===== src/rtl/regfile_read_arbiter.sv =====
// Round-robin arbiter sharing one register-file read port among NUM_REQ clients.
// Each transaction takes three cycles: grant/select (READ), capture/respond
// (RESP), then back to IDLE, where the next winner is picked.
module regfile_read_arbiter #(
    parameter int unsigned NUM_REQ = 4,
    parameter int unsigned ADDR_W  = 5,
    parameter int unsigned DATA_W  = 64
) (
    input  logic                        clk,
    input  logic                        reset,
    input  logic [NUM_REQ-1:0]          req,
    input  logic [NUM_REQ*ADDR_W-1:0]   req_addr,
    output logic [NUM_REQ-1:0]          gnt,
    output logic [NUM_REQ-1:0]          rsp_valid,
    output logic [DATA_W-1:0]           rsp_data,
    output logic [ADDR_W-1:0]           rf_read_reg,
    input  logic [DATA_W-1:0]           rf_read_data,
    output logic                        busy
);

    localparam int unsigned PTR_W = (NUM_REQ > 1) ? $clog2(NUM_REQ) : 1;

    typedef enum logic [1:0] {
        ST_IDLE = 2'd0,
        ST_READ = 2'd1,
        ST_RESP = 2'd2
    } state_t;

    state_t              state_q, state_d;
    logic [NUM_REQ-1:0]  gnt_q, gnt_d;
    logic [NUM_REQ-1:0]  rsp_valid_q, rsp_valid_d;
    logic [DATA_W-1:0]   rsp_data_q, rsp_data_d;
    logic [ADDR_W-1:0]   rf_read_reg_q, rf_read_reg_d;
    logic [PTR_W-1:0]    rr_ptr_q, rr_ptr_d;
    logic [PTR_W-1:0]    win_q, win_d;
    logic                busy_q, busy_d;

    logic [ADDR_W-1:0]   addr_arr [NUM_REQ];
    logic [PTR_W-1:0]    win_c;
    logic                win_found_c;
    int unsigned         cand_c;

    // Unpack the flat index bus into one entry per requester.
    for (genvar gi = 0; gi < NUM_REQ; gi++) begin : g_addr
        assign addr_arr[gi] = req_addr[gi*ADDR_W +: ADDR_W];
    end

    // First requester at or after rr_ptr, wrapping modulo NUM_REQ.
    always_comb begin
        win_found_c = 1'b0;
        win_c       = '0;
        cand_c      = 0;
        for (int unsigned k = 0; k < NUM_REQ; k++) begin
            cand_c = (32'(rr_ptr_q) + k) % NUM_REQ;
            if (!win_found_c && req[PTR_W'(cand_c)]) begin
                win_found_c = 1'b1;
                win_c       = PTR_W'(cand_c);
            end
        end
    end

    // Next-state and registered-output logic for the IDLE/READ/RESP sequence.
    always_comb begin
        state_d       = state_q;
        gnt_d         = gnt_q;
        rsp_valid_d   = '0;
        rsp_data_d    = rsp_data_q;
        rf_read_reg_d = rf_read_reg_q;
        rr_ptr_d      = rr_ptr_q;
        win_d         = win_q;

        unique case (state_q)
            ST_IDLE: begin
                if (win_found_c) begin
                    gnt_d         = NUM_REQ'(1) << win_c;
                    rf_read_reg_d = addr_arr[win_c];
                    win_d         = win_c;
                    state_d       = ST_READ;
                end
            end
            ST_READ: begin
                rsp_data_d  = rf_read_data;
                rsp_valid_d = NUM_REQ'(1) << win_q;
                state_d     = ST_RESP;
            end
            ST_RESP: begin
                gnt_d    = '0;
                rr_ptr_d = (win_q == PTR_W'(NUM_REQ - 1)) ? '0 : win_q + PTR_W'(1);
                state_d  = ST_IDLE;
            end
            default: begin
                gnt_d   = '0;
                state_d = ST_IDLE;
            end
        endcase

        busy_d = (state_d != ST_IDLE);
    end

    // State and output registers; reset aborts any transaction in flight.
    always_ff @(posedge clk or negedge reset) begin
        if (!reset) begin
            state_q       <= ST_IDLE;
            gnt_q         <= '0;
            rsp_valid_q   <= '0;
            rsp_data_q    <= '0;
            rf_read_reg_q <= '0;
            rr_ptr_q      <= '0;
            win_q         <= '0;
            busy_q        <= 1'b0;
        end else begin
            state_q       <= state_d;
            gnt_q         <= gnt_d;
            rsp_valid_q   <= rsp_valid_d;
            rsp_data_q    <= rsp_data_d;
            rf_read_reg_q <= rf_read_reg_d;
            rr_ptr_q      <= rr_ptr_d;
            win_q         <= win_d;
            busy_q        <= busy_d;
        end
    end

    assign gnt         = gnt_q;
    assign rsp_valid   = rsp_valid_q;
    assign rsp_data    = rsp_data_q;
    assign rf_read_reg = rf_read_reg_q;
    assign busy        = busy_q;

endmodule


===== config.mk =====
export PLATFORM = asap7
export DESIGN_NAME = regfile_read_arbiter
export DESIGN_NICKNAME = d
export VERILOG_FILES = /design/src/rtl/regfile_read_arbiter.sv
export SDC_FILE = /design/constraint.sdc
export NUM_CORES = 1
export LEC_CHECK = 0
export BUFFER_PORTS_ARGS = -buffer_cell BUFx3_ASAP7_75t_R
export CORE_AREA = 1.2 1.2 11.6 11.8
export CORNER = BC
export DETAILED_ROUTE_END_ITERATION = 8
export DIE_AREA = 0 0 12.8 13
export PLACE_DENSITY = 0.9
export SLEW_MARGIN = 25
export SYNTH_ARGS = -nofsm -noshare
export SYNTH_HDL_FRONTEND = slang
export SYNTH_SLANG_ARGS = --single-unit

===== constraint.sdc =====
# times in ps, capacitances in fF
create_clock -name clk -period 580 [get_ports clk]
set_input_delay 174 -clock clk [delete_from_list [all_inputs] [get_ports clk]]
set_output_delay 174 -clock clk [all_outputs]
set_load 5 [all_outputs]

==> impl_metrics.json, run 1 <==
{
  "numCtsBuffers": 9,
  "drive_gt1_share_pct": 34.98,
  "tightest_slew_ps": 218.1,
  "post-route-util_pct": 73.41,
  "timing.hold.ws_ps": 48.84,
  "rsz0062_at_grt": "no",
  "via_per_inst": 6.370,
  "layout_commonest_cell": "BUFx3",
  "dp.final_hpwl_um": 1048,
  "cp_max_fo": 64,
  "ios": 168,
  "cts_root_buffer": "BUFx2",
  "cts_hold_buf": 0,
  "ir_worst_vdd_v": 0.006435,
  "synth.cell_area_sq_um": 57.90,
  "grt.m3_usage_pct": 18.70,
  "yosys_warnings": 1,
  "total_power_mw": 1.324,
  "coreArea_sq_um": 105.8,
  "ys.flop_type": "DFFASRHQNx1",
  "setup_violations": 0,
  "place_area_sq_um": 76.30,
  "dieArea_sq_um": 166.4,
  "fin_setup_tns_ps": 0,
  "min_path_type": "reg2reg",
  "cts_tree": "built",
  "fin_crit_sh_pct": 56.62,
  "finalCriticalPeriod_ps": 328.4,
  "grt_pass1_vias": 4345,
  "hold_depth": 2,
  "end_kind": "flip-flop",
  "ys_seq_area_share_pct": 55.00,
  "cts_sinks": 84,
  "synth.avg_cell_area_sq_um": 0.1409,
  "dieWidth_um": 12.80,
  "largest_reg_flops": 64,
  "vias": 4618,
  "syn_inst": 411,
  "drt_pass1_iterations": 4,
  "max_freq_mhz": 3045,
  "cts-resized-gates": 0,
  "worstPathRequired_ps": 614,
  "portBuffers": 167,
  "start_kind": "flip-flop",
  "grt.overflow.total": 0,
  "wl_per_cell_um": 1.890,
  "start_util_pct": 54.71,
  "timing.rr.start": "state_q[0]",
  "area_growth_pct": 34.17,
  "grt_max_degree": 85,
  "final_area_sq_um": 77.68,
  "chipHeight_um": 13,
  "grt_pass1_wl_um": 2130,
  "cts.path.max_buffers": 2,
  "grtUsagem2_pct": 21.09,
  "p_per_area_mw_per_mm2": 17040,
  "finalMaxSlewViolations": 0,
  "max_cap_viol_count": 0,
  "post-cts-setup-buffer-count": 0,
  "slew_headroom_pct": 31.86,
  "r2r_cells": 4,
  "outcome": "completed",
  "crit_start": "state_q[0]",
  "h-tree-depth": 3,
  "diodes": 0,
  "crit_type": "reg2reg",
  "grt-busiest-layer": "M2",
  "finalHoldViolCount": 0,
  "async_flop_share_pct": 100.0,
  "ant_nets": 0,
  "most-common-layout-cells": "BUFx3, INVx1, DFFASRHQNx1, TIEHIx1",
  "grt_usage_pct": 9.870,
  "m4_usage_pct": 4.171,
  "num_rows": 38,
  "crit_arrival_ps": 362,
  "route.detailed.drc": 0,
  "gp_routability_congestion": 0.5741,
  "min-delay-start": "rsp_data[6]",
  "cts.clk_slew.worst_paths_ps": 28,
  "p_leak_nw": 36.54,
  "routed_wl_um": 1370,
  "ys_types": 26,
  "nets": 736,
  "clock_skew_ps": 3.324,
  "drtIter0Drc": 131,
  "ys_seq_elements": 84,
  "clock_latency_ps": 46
}
[power breakdown]
part | total (mW) | switching, mW | internal, mW
logic | 0.789 | 0.450 | 0.339
clock network | 0.119 | 0.0683 | 0.0509
registers | 0.416 | 0.0453 | 0.370
total | 1.32 | 0.564 | 0.760
[metrics by stage]
stage          setup slack, ps  cells
6_report                 251.6    725
5_1_grt                  237.2    725
4_1_cts                  247.5    725
3_5_place_dp             246.2    711
3_3_place_gp             250.2    711
2_1_floorplan            270.0    494
[worst paths after layout]
kind | slack (ps) | to
setup / recovery | 252 | busy
hold / removal | 49 | rsp_data[6]
setup reg to reg | 252 | busy
hold reg to reg | 49 | rsp_data[6]
max in group asynchronous | 375 | rsp_valid[3]
min in group asynchronous | 145 | rsp_data[29]
[critical path, cell delays in order, from the launching register on]
cell,delay [ps]
DFFASRHQNx1,63
INVx2,74
NAND2x2,92
INVx1,52
OR2x2,26
[cell usage after synthesis, types with 2 or more instances]
cell          n  share of area (%)
AND3x1       70                 11
AO21x1       70                 11
AO221x1       2               0.50
AOI221x1      2               0.71
BUFx2        23                2.9
BUFx3         3               0.45
DFFASRHQNx1  84                 55
INVx1        87                6.6
NAND2x1       6               0.91
NOR2x1        6               0.91
OA211x2      20                4.0
OA21x2       11                1.9
OR2x2         7                1.1
OR3x1         3               0.45
OR4x1         6                1.1
[final cells by class]
class                      instances  area, sq um
fill                             545        28.14
tie                               84        3.674
clock inverter                     1      0.07290
clock buffer                      13        1.312
timing repair buffer             168        14.70
inverter                          89        3.951
tap                               76        2.216
multi-input combinational        210        19.92
sequential                        84        31.84
[per-layer routing]
layer	wire length [um]	share of wire, %
M6	0	0
M2	429	31
M7	0	0
M5	111	8.1
M3	636	46
M4	193	14
[cell families (layout without fill, tap and decap cells)]
| family | after synthesis | in the layout | synth area share (%) |
|---|---|---|---|
| AOI/OAI and AO/OA | 109 | 109 | 18.56 |
| buffers and inverters | 116 | 271 | 10.63 |
| xor gates and xnor gates | 1 | 1 | 0.2770 |
| DFF | 84 | 84 | 55.00 |
| and+or+nand+nor | 100 | 100 | 15.46 |
| other | 1 | 84 | 0.07555 |
No activity file was read; power rests on OpenSTA's default activity.
==> run 2: changes to the inputs <==
Settings changed: CORE_AREA 1.2 1.2 11.6 11.8 to 1.2 1.2 12.6 12.8, DIE_AREA 0 0 12.8 13 to 0 0 13.8 14, PLACE_DENSITY 0.9 to 0.81.
Clock period 580 ps to 280 ps, I/O delays scaled along.
==> run 2 against run 1 <==
Compared with the run above:
- design area grew 1.4%
- combinational power grew 110%
- total power grew 110%
- critical path depth shrank 2
- via count grew 0.91%
- sequential power grew 110%
- global-route usage shrank 1.3 points
- first-iteration DRC count grew 6.1%
- worst setup slack lost 180 ps
- core utilization shrank 12 points
- sequential share of layout area shrank 0.55 points
- critical path type is now reg2out
- critical endpoint is now gnt[0]
==> impl_metrics.json, run 2 (synthesized netlist as in run 1, its figures left out) <==
{
  "area_growth_pct": 35.99,
  "grt_pass1_vias": 4405,
  "cts_tree": "built",
  "instances_no_fill": 740,
  "grt.overflow.total": 0,
  "clock_latency_ps": 47,
  "final_area_sq_um": 78.73,
  "crit_type": "reg2out",
  "outcome": "completed",
  "fin_crit_sh_pct": 74.39,
  "place_area_sq_um": 77.08,
  "end_kind": "output pin",
  "worstPathRequired_ps": 196,
  "route.detailed.drc": 0,
  "nets": 741,
  "cts-resized-gates": 0,
  "slew_headroom_pct": 60.52,
  "max_cap_viol_count": 0,
  "clock_skew_ps": 2.902,
  "num_rows": 42,
  "setup_violations": 0,
  "largest_reg_flops": 64,
  "dieWidth_um": 13.80,
  "layout_commonest_cell": "BUFx3",
  "post-route-util_pct": 61.22,
  "numCtsBuffers": 9,
  "place_ws_ps": 38.04,
  "post-cts-setup-buffer-count": 0,
  "cts.clk_slew.worst_paths_ps": 20,
  "num-fill-cells": 679,
  "h-tree-depth": 3,
  "dp.final_hpwl_um": 1050,
  "fin_setup_tns_ps": 0,
  "grt_max_degree": 63,
  "finalHoldViolCount": 0,
  "drt_pass1_iterations": 4,
  "vias": 4660,
  "grt_pass1_wl_um": 2169,
  "start_util_pct": 45.02,
  "routed_wl_um": 1365,
  "gp_routability_congestion": 0.5473,
  "timing.hold.ws_ps": 41.23,
  "via_per_inst": 6.297,
  "p_leak_nw": 37.32,
  "cts_root_buffer": "BUFx4",
  "cts_hold_buf": 0,
  "diodes": 0,
  "ant_nets": 0,
  "cp_max_fo": 2,
  "start_kind": "flip-flop",
  "coreArea_sq_um": 128.6,
  "finalMaxSlewViolations": 0,
  "total_power_mw": 2.771,
  "finalWorstSetupSlack_ps": 71.71,
  "grt_usage_pct": 8.600,
  "cts_sinks": 84,
  "crit_arrival_ps": 124,
  "min_path_type": "in2async",
  "drtIter0Drc": 139,
  "max_freq_mhz": 4801,
  "tightest_slew_ps": 126.3,
  "chipHeight_um": 14,
  "ios": 168,
  "rsz0062_at_grt": "no",
  "cts.path.max_buffers": 2,
  "dieArea_sq_um": 193.2,
  "drive_gt1_share_pct": 35.67,
  "finalCriticalPeriod_ps": 208.3,
  "most-common-layout-cells": "BUFx3, INVx1, DFFASRHQNx1, TIEHIx1",
  "p_per_area_mw_per_mm2": 35190,
  "ir_worst_vdd_v": 0.01165,
  "place_inst": 724,
  "wl_per_cell_um": 1.845,
  "portBuffers": 167
}
==> run 2: changes by cell type in the layout (fill, tap and decap cells not counted), sizes merged <==
cell and change:
INV +4, BUF +3
==> run 2: worst paths after layout <==
path	start	endpoint	slack, ps	depth (start not counted)
max in group asynchronous	reset	rsp_data[23]	168	2
min in group clk	rsp_data[55]	rsp_data[55]	48	2
max	gnt[0]	gnt[0]	72	2
min	reset	rsp_data[44]	41	1
min reg2reg	rsp_data[55]	rsp_data[55]	48	2
max reg2reg	state_q[0]	rsp_data[61]	77	4
==> run 2: final cells by class <==
class | instances | area (sq um) | area share [%]
Tie cell | 84 | 3.674 | 4.667
Inverter | 89 | 3.951 | 5.019
Tap cell | 84 | 2.449 | 3.111
Sequential cell | 84 | 31.84 | 40.44
Clock buffer | 11 | 1.225 | 1.556
Clock inverter | 5 | 0.4228 | 0.5370
Multi-Input combinational cell | 210 | 19.92 | 25.30
Timing Repair Buffer | 173 | 15.25 | 19.37
==> run 2: layer usage <==
layer | GRT usage [%] | wire [um] | up-vias
M7 | 0 | 0 | -
M6 | 0 | 0 | 0
M5 | 3.650 | 78 | 2
M4 | 3.260 | 170 | 85
M3 | 15.76 | 615 | 375
M2 | 19.94 | 500 | 2460
M1 | - | - | 1738
==> run 2: worst max-delay path: stages (launching register included) <==
cell	delay, ps
DFFASRHQNx1	49
INVx1	10
BUFx3	17
==> run 2: report_power, final <==
| group | switching (mW) | leakage [nW] | internal [mW] |
|---|---|---|---|
| clock | 0.158 | 1.27 | 0.117 |
| combinational | 0.929 | 26.4 | 0.702 |
| sequential | 0.0965 | 9.64 | 0.767 |
==> run 3: changes to the inputs <==
Settings changed: ABC_AREA from default to 1, CORE_AREA 1.2 1.2 12.6 12.8 to 1.2 1.2 12.9 13.1, DIE_AREA 0 0 13.8 14 to 0 0 14.1 14.3, PLACE_DENSITY 0.81 to 0.82.
Clock period 280 ps to 170 ps, I/O delays scaled along.
==> run 3 against run 2 <==
Compared with the run above:
- largest power group unchanged
- core utilization rose by 11 points
- flip-flop and latch count did not move
- clock power rose by 68%
- first-iteration DRC count fell by 8.6%
- sequential share of layout area fell by 7.5 points
- worst hold slack got worse by 33 ps
- synthesized area rose by 8.5%
- combinational power rose to 2.7 times the previous value
- critical path type is now reg2reg
- clock-buffer cell count rose by 1
- largest cell class unchanged
- critical path depth rose by 8
- via count rose by 13%
- the run now ends with negative setup slack unresolved
- clock skew rose by 0.22 ps
==> impl_metrics.json, run 3 <==
{
  "synth_top_area_share_pct": 50.70,
  "max_cap_viol_count": 0,
  "ir_worst_vdd_v": 0.02091,
  "yosys_warnings": 1,
  "start_kind": "flip-flop",
  "setup_violations": 39,
  "vias": 5288,
  "p_sw_mw": 2.820,
  "path_cells": "BUFx3 > INVx4 > NAND2x2 > AOI21x1 > NOR2x2 > INVx2 > OR4x2 > NAND3x2 > OAI21x1 > OAI21x1",
  "swShare_pct": 44.12,
  "crit_arrival_ps": 265,
  "diodes": 0,
  "cts.path.max_buffers": 2,
  "finalCriticalPeriod_ps": 231.9,
  "total_power_mw": 6.393,
  "grt_usage_pct": 9.261,
  "dieArea_sq_um": 201.6,
  "ios": 168,
  "nets": 911,
  "grt_pass1_wl_um": 2441,
  "largest_reg_flops": 64,
  "coreArea_sq_um": 134.8,
  "post-route-util_pct": 71.73,
  "finalHoldViolCount": 0,
  "crit_path_max_incr_delay_ps": 49,
  "crit_type": "reg2reg",
  "min_path_type": "in2async",
  "cts_tree": "built",
  "portBuffers": 167,
  "ys_seq_elements": 84,
  "cts_root_buffer": "BUFx4",
  "end_kind": "flip-flop",
  "numCtsBuffers": 9,
  "slew_headroom_pct": 71.36,
  "tightest_slew_ps": 91.65,
  "rsz0062_at_grt": "yes",
  "p_int_mw": 3.572,
  "ys.flop_type": "DFFASRHQNx1",
  "p_comb_share_pct": 69.8,
  "drt_pass1_iterations": 3,
  "clock_latency_ps": 47,
  "yosysTopAreaCell": "DFFASRHQNx1",
  "dp.final_hpwl_um": 1150,
  "grt.overflow.total": 0,
  "ys_types": 27,
  "max_freq_mhz": 4312,
  "rrSetupSlack_ps": -62,
  "p_clk_share_pct": 7.2,
  "start_util_pct": 46.60,
  "place_inst": 808,
  "p_per_area_mw_per_mm2": 66120,
  "timing.hold.ws_ps": 7.785,
  "cp_slowest_cell": "DFFASRHQNx1",
  "finalWorstSetupSlack_ps": -61.91,
  "grt_pass1_vias": 5050,
  "route.detailed.drc": 0,
  "final_area_sq_um": 96.68,
  "drive_gt1_share_pct": 42.42,
  "finalMaxSlewViolations": 0,
  "cts_sinks": 84,
  "syn_inst": 447,
  "regArea_sq_um": 31.84,
  "gp_routability_congestion": 0.5569,
  "area_growth_pct": 53.92,
  "drtIter0Drc": 127,
  "synth.cell_area_sq_um": 62.81,
  "grt_max_degree": 68,
  "cts_hold_buf": 0,
  "layout_commonest_cell": "BUFx3",
  "most-common-layout-cells": "BUFx3, INVx1, DFFASRHQNx1, TIEHIx1, NOR2x1",
  "routed_wl_um": 1576,
  "outcome": "finished with violations",
  "seq_power_share_pct": 23.0,
  "h-tree-depth": 3,
  "num_rows": 43,
  "ant_nets": 0,
  "cp_max_fo": 7,
  "ys_seq_area_share_pct": 50.70,
  "synth_area_leaders": "DFFASRHQNx1, NOR2x1, AO21x1",
  "yosysMostFrequentCell": "INVx1",
  "async_flop_share_pct": 100.0,
  "multi_input_area_sq_um": 25.17,
  "instances_no_fill": 911,
  "chipHeight_um": 14.30,
  "path_common_cell": "OAI21x1",
  "dieWidth_um": 14.10,
  "synth_commonest_cells": "INVx1, DFFASRHQNx1, NOR2x1, AO21x1, OAI21x1",
  "via_per_inst": 5.805,
  "place_area_sq_um": 86.79,
  "wl_per_cell_um": 1.730,
  "num-fill-cells": 614,
  "violations": "negative setup slack",
  "clock_skew_ps": 3.118,
  "worstPathRequired_ps": 203,
  "cts.clk_slew.worst_paths_ps": 19,
  "p_leak_nw": 50.43,
  "synth.avg_cell_area_sq_um": 0.1405,
  "fin_crit_sh_pct": 136.4
}
## run 3: area by class of cell
class | count | area share (%)
multi-input combinational | 246 | 26.03
inverter | 98 | 4.645
timing repair buffer | 298 | 28.29
tap | 86 | 2.594
sequential | 84 | 32.94
clock inverter | 3 | 0.2564
clock buffer | 12 | 1.448
tie | 84 | 3.800
## run 3: cell families (layout without fill, tap and decap cells)
kind of cell / count (synthesis) / count (layout) / share of synthesized area (%)
other: 1 / 84 / 0.06964
DFF: 84 / 84 / 50.70
xor gates and xnor gates: 3 / 3 / 0.7892
AOI/OAI and AO/OA: 104 / 104 / 16.41
and+or+nand+nor: 139 / 139 / 22.21
buffers and inverters: 116 / 411 / 9.819
## run 3: timing repair
item / 4_1_cts / 5_1_grt
pin swaps: 3 / 9
gates resized for setup: 9 / 4
setup buffers: 69 / 17
hold endpoints to repair: 0 / 0
cloned: 2 / 0
endpoints found under the setup margin: 84 / 93
## run 3: worst max-delay path, delay by kind of cell (launching register included)
kind / cells / cell delay [ps]
flip-flops: 1 / 49
buffers and inverters: 3 / 39
AND/OR/NAND/NOR: 4 / 87
AO/OA/AOI/OAI: 3 / 37
## run 3: per-stage QoR
step	worst slack [ps]	TNS (ps)
2_1_floorplan	-46.78	-494.4
3_3_place_gp	-51.89	-580.3
3_5_place_dp	-57.14	-636.7
4_1_cts	-57.54	-696.2
5_1_grt	-66.80	-1113
6_report	-61.91	-704.7
## run 3: path summary, 6_finish.rpt
kind,startpoint,depth (start not counted),end
worst max-delay path,rr_ptr_q[0],10,rf_read_reg[2]
worst min-delay path,reset,1,rsp_data[23]
worst max register to register,rr_ptr_q[0],10,rf_read_reg[2]
worst min register to register,win_q[1],1,win_q[1]
max in group asynchronous,reset,2,rsp_data[47]
min in group clk,rf_read_data[19],2,rsp_data[19]
## run 3: per-layer routing
metal	share of wire, %	GRT usage, %	vias up	wire [um]
M5	5.0	3.285	0	79
M6	0	0	0	0
M7	0	0	-	0
M3	50	18.98	405	788
M4	14	3.121	88	214
M1	-	-	2015	-
M2	31	19.85	2780	494
## run 3: power by group through the flow
stage,clock (mW),sequential [mW],combinational [mW]
CTS,0.469,1.47,4.31
floorplan,0,1.51,2.72
global placement,0,1.53,3.71
global route,0.486,1.49,4.61
finish,0.461,1.47,4.46
detailed placement,0,1.54,3.76
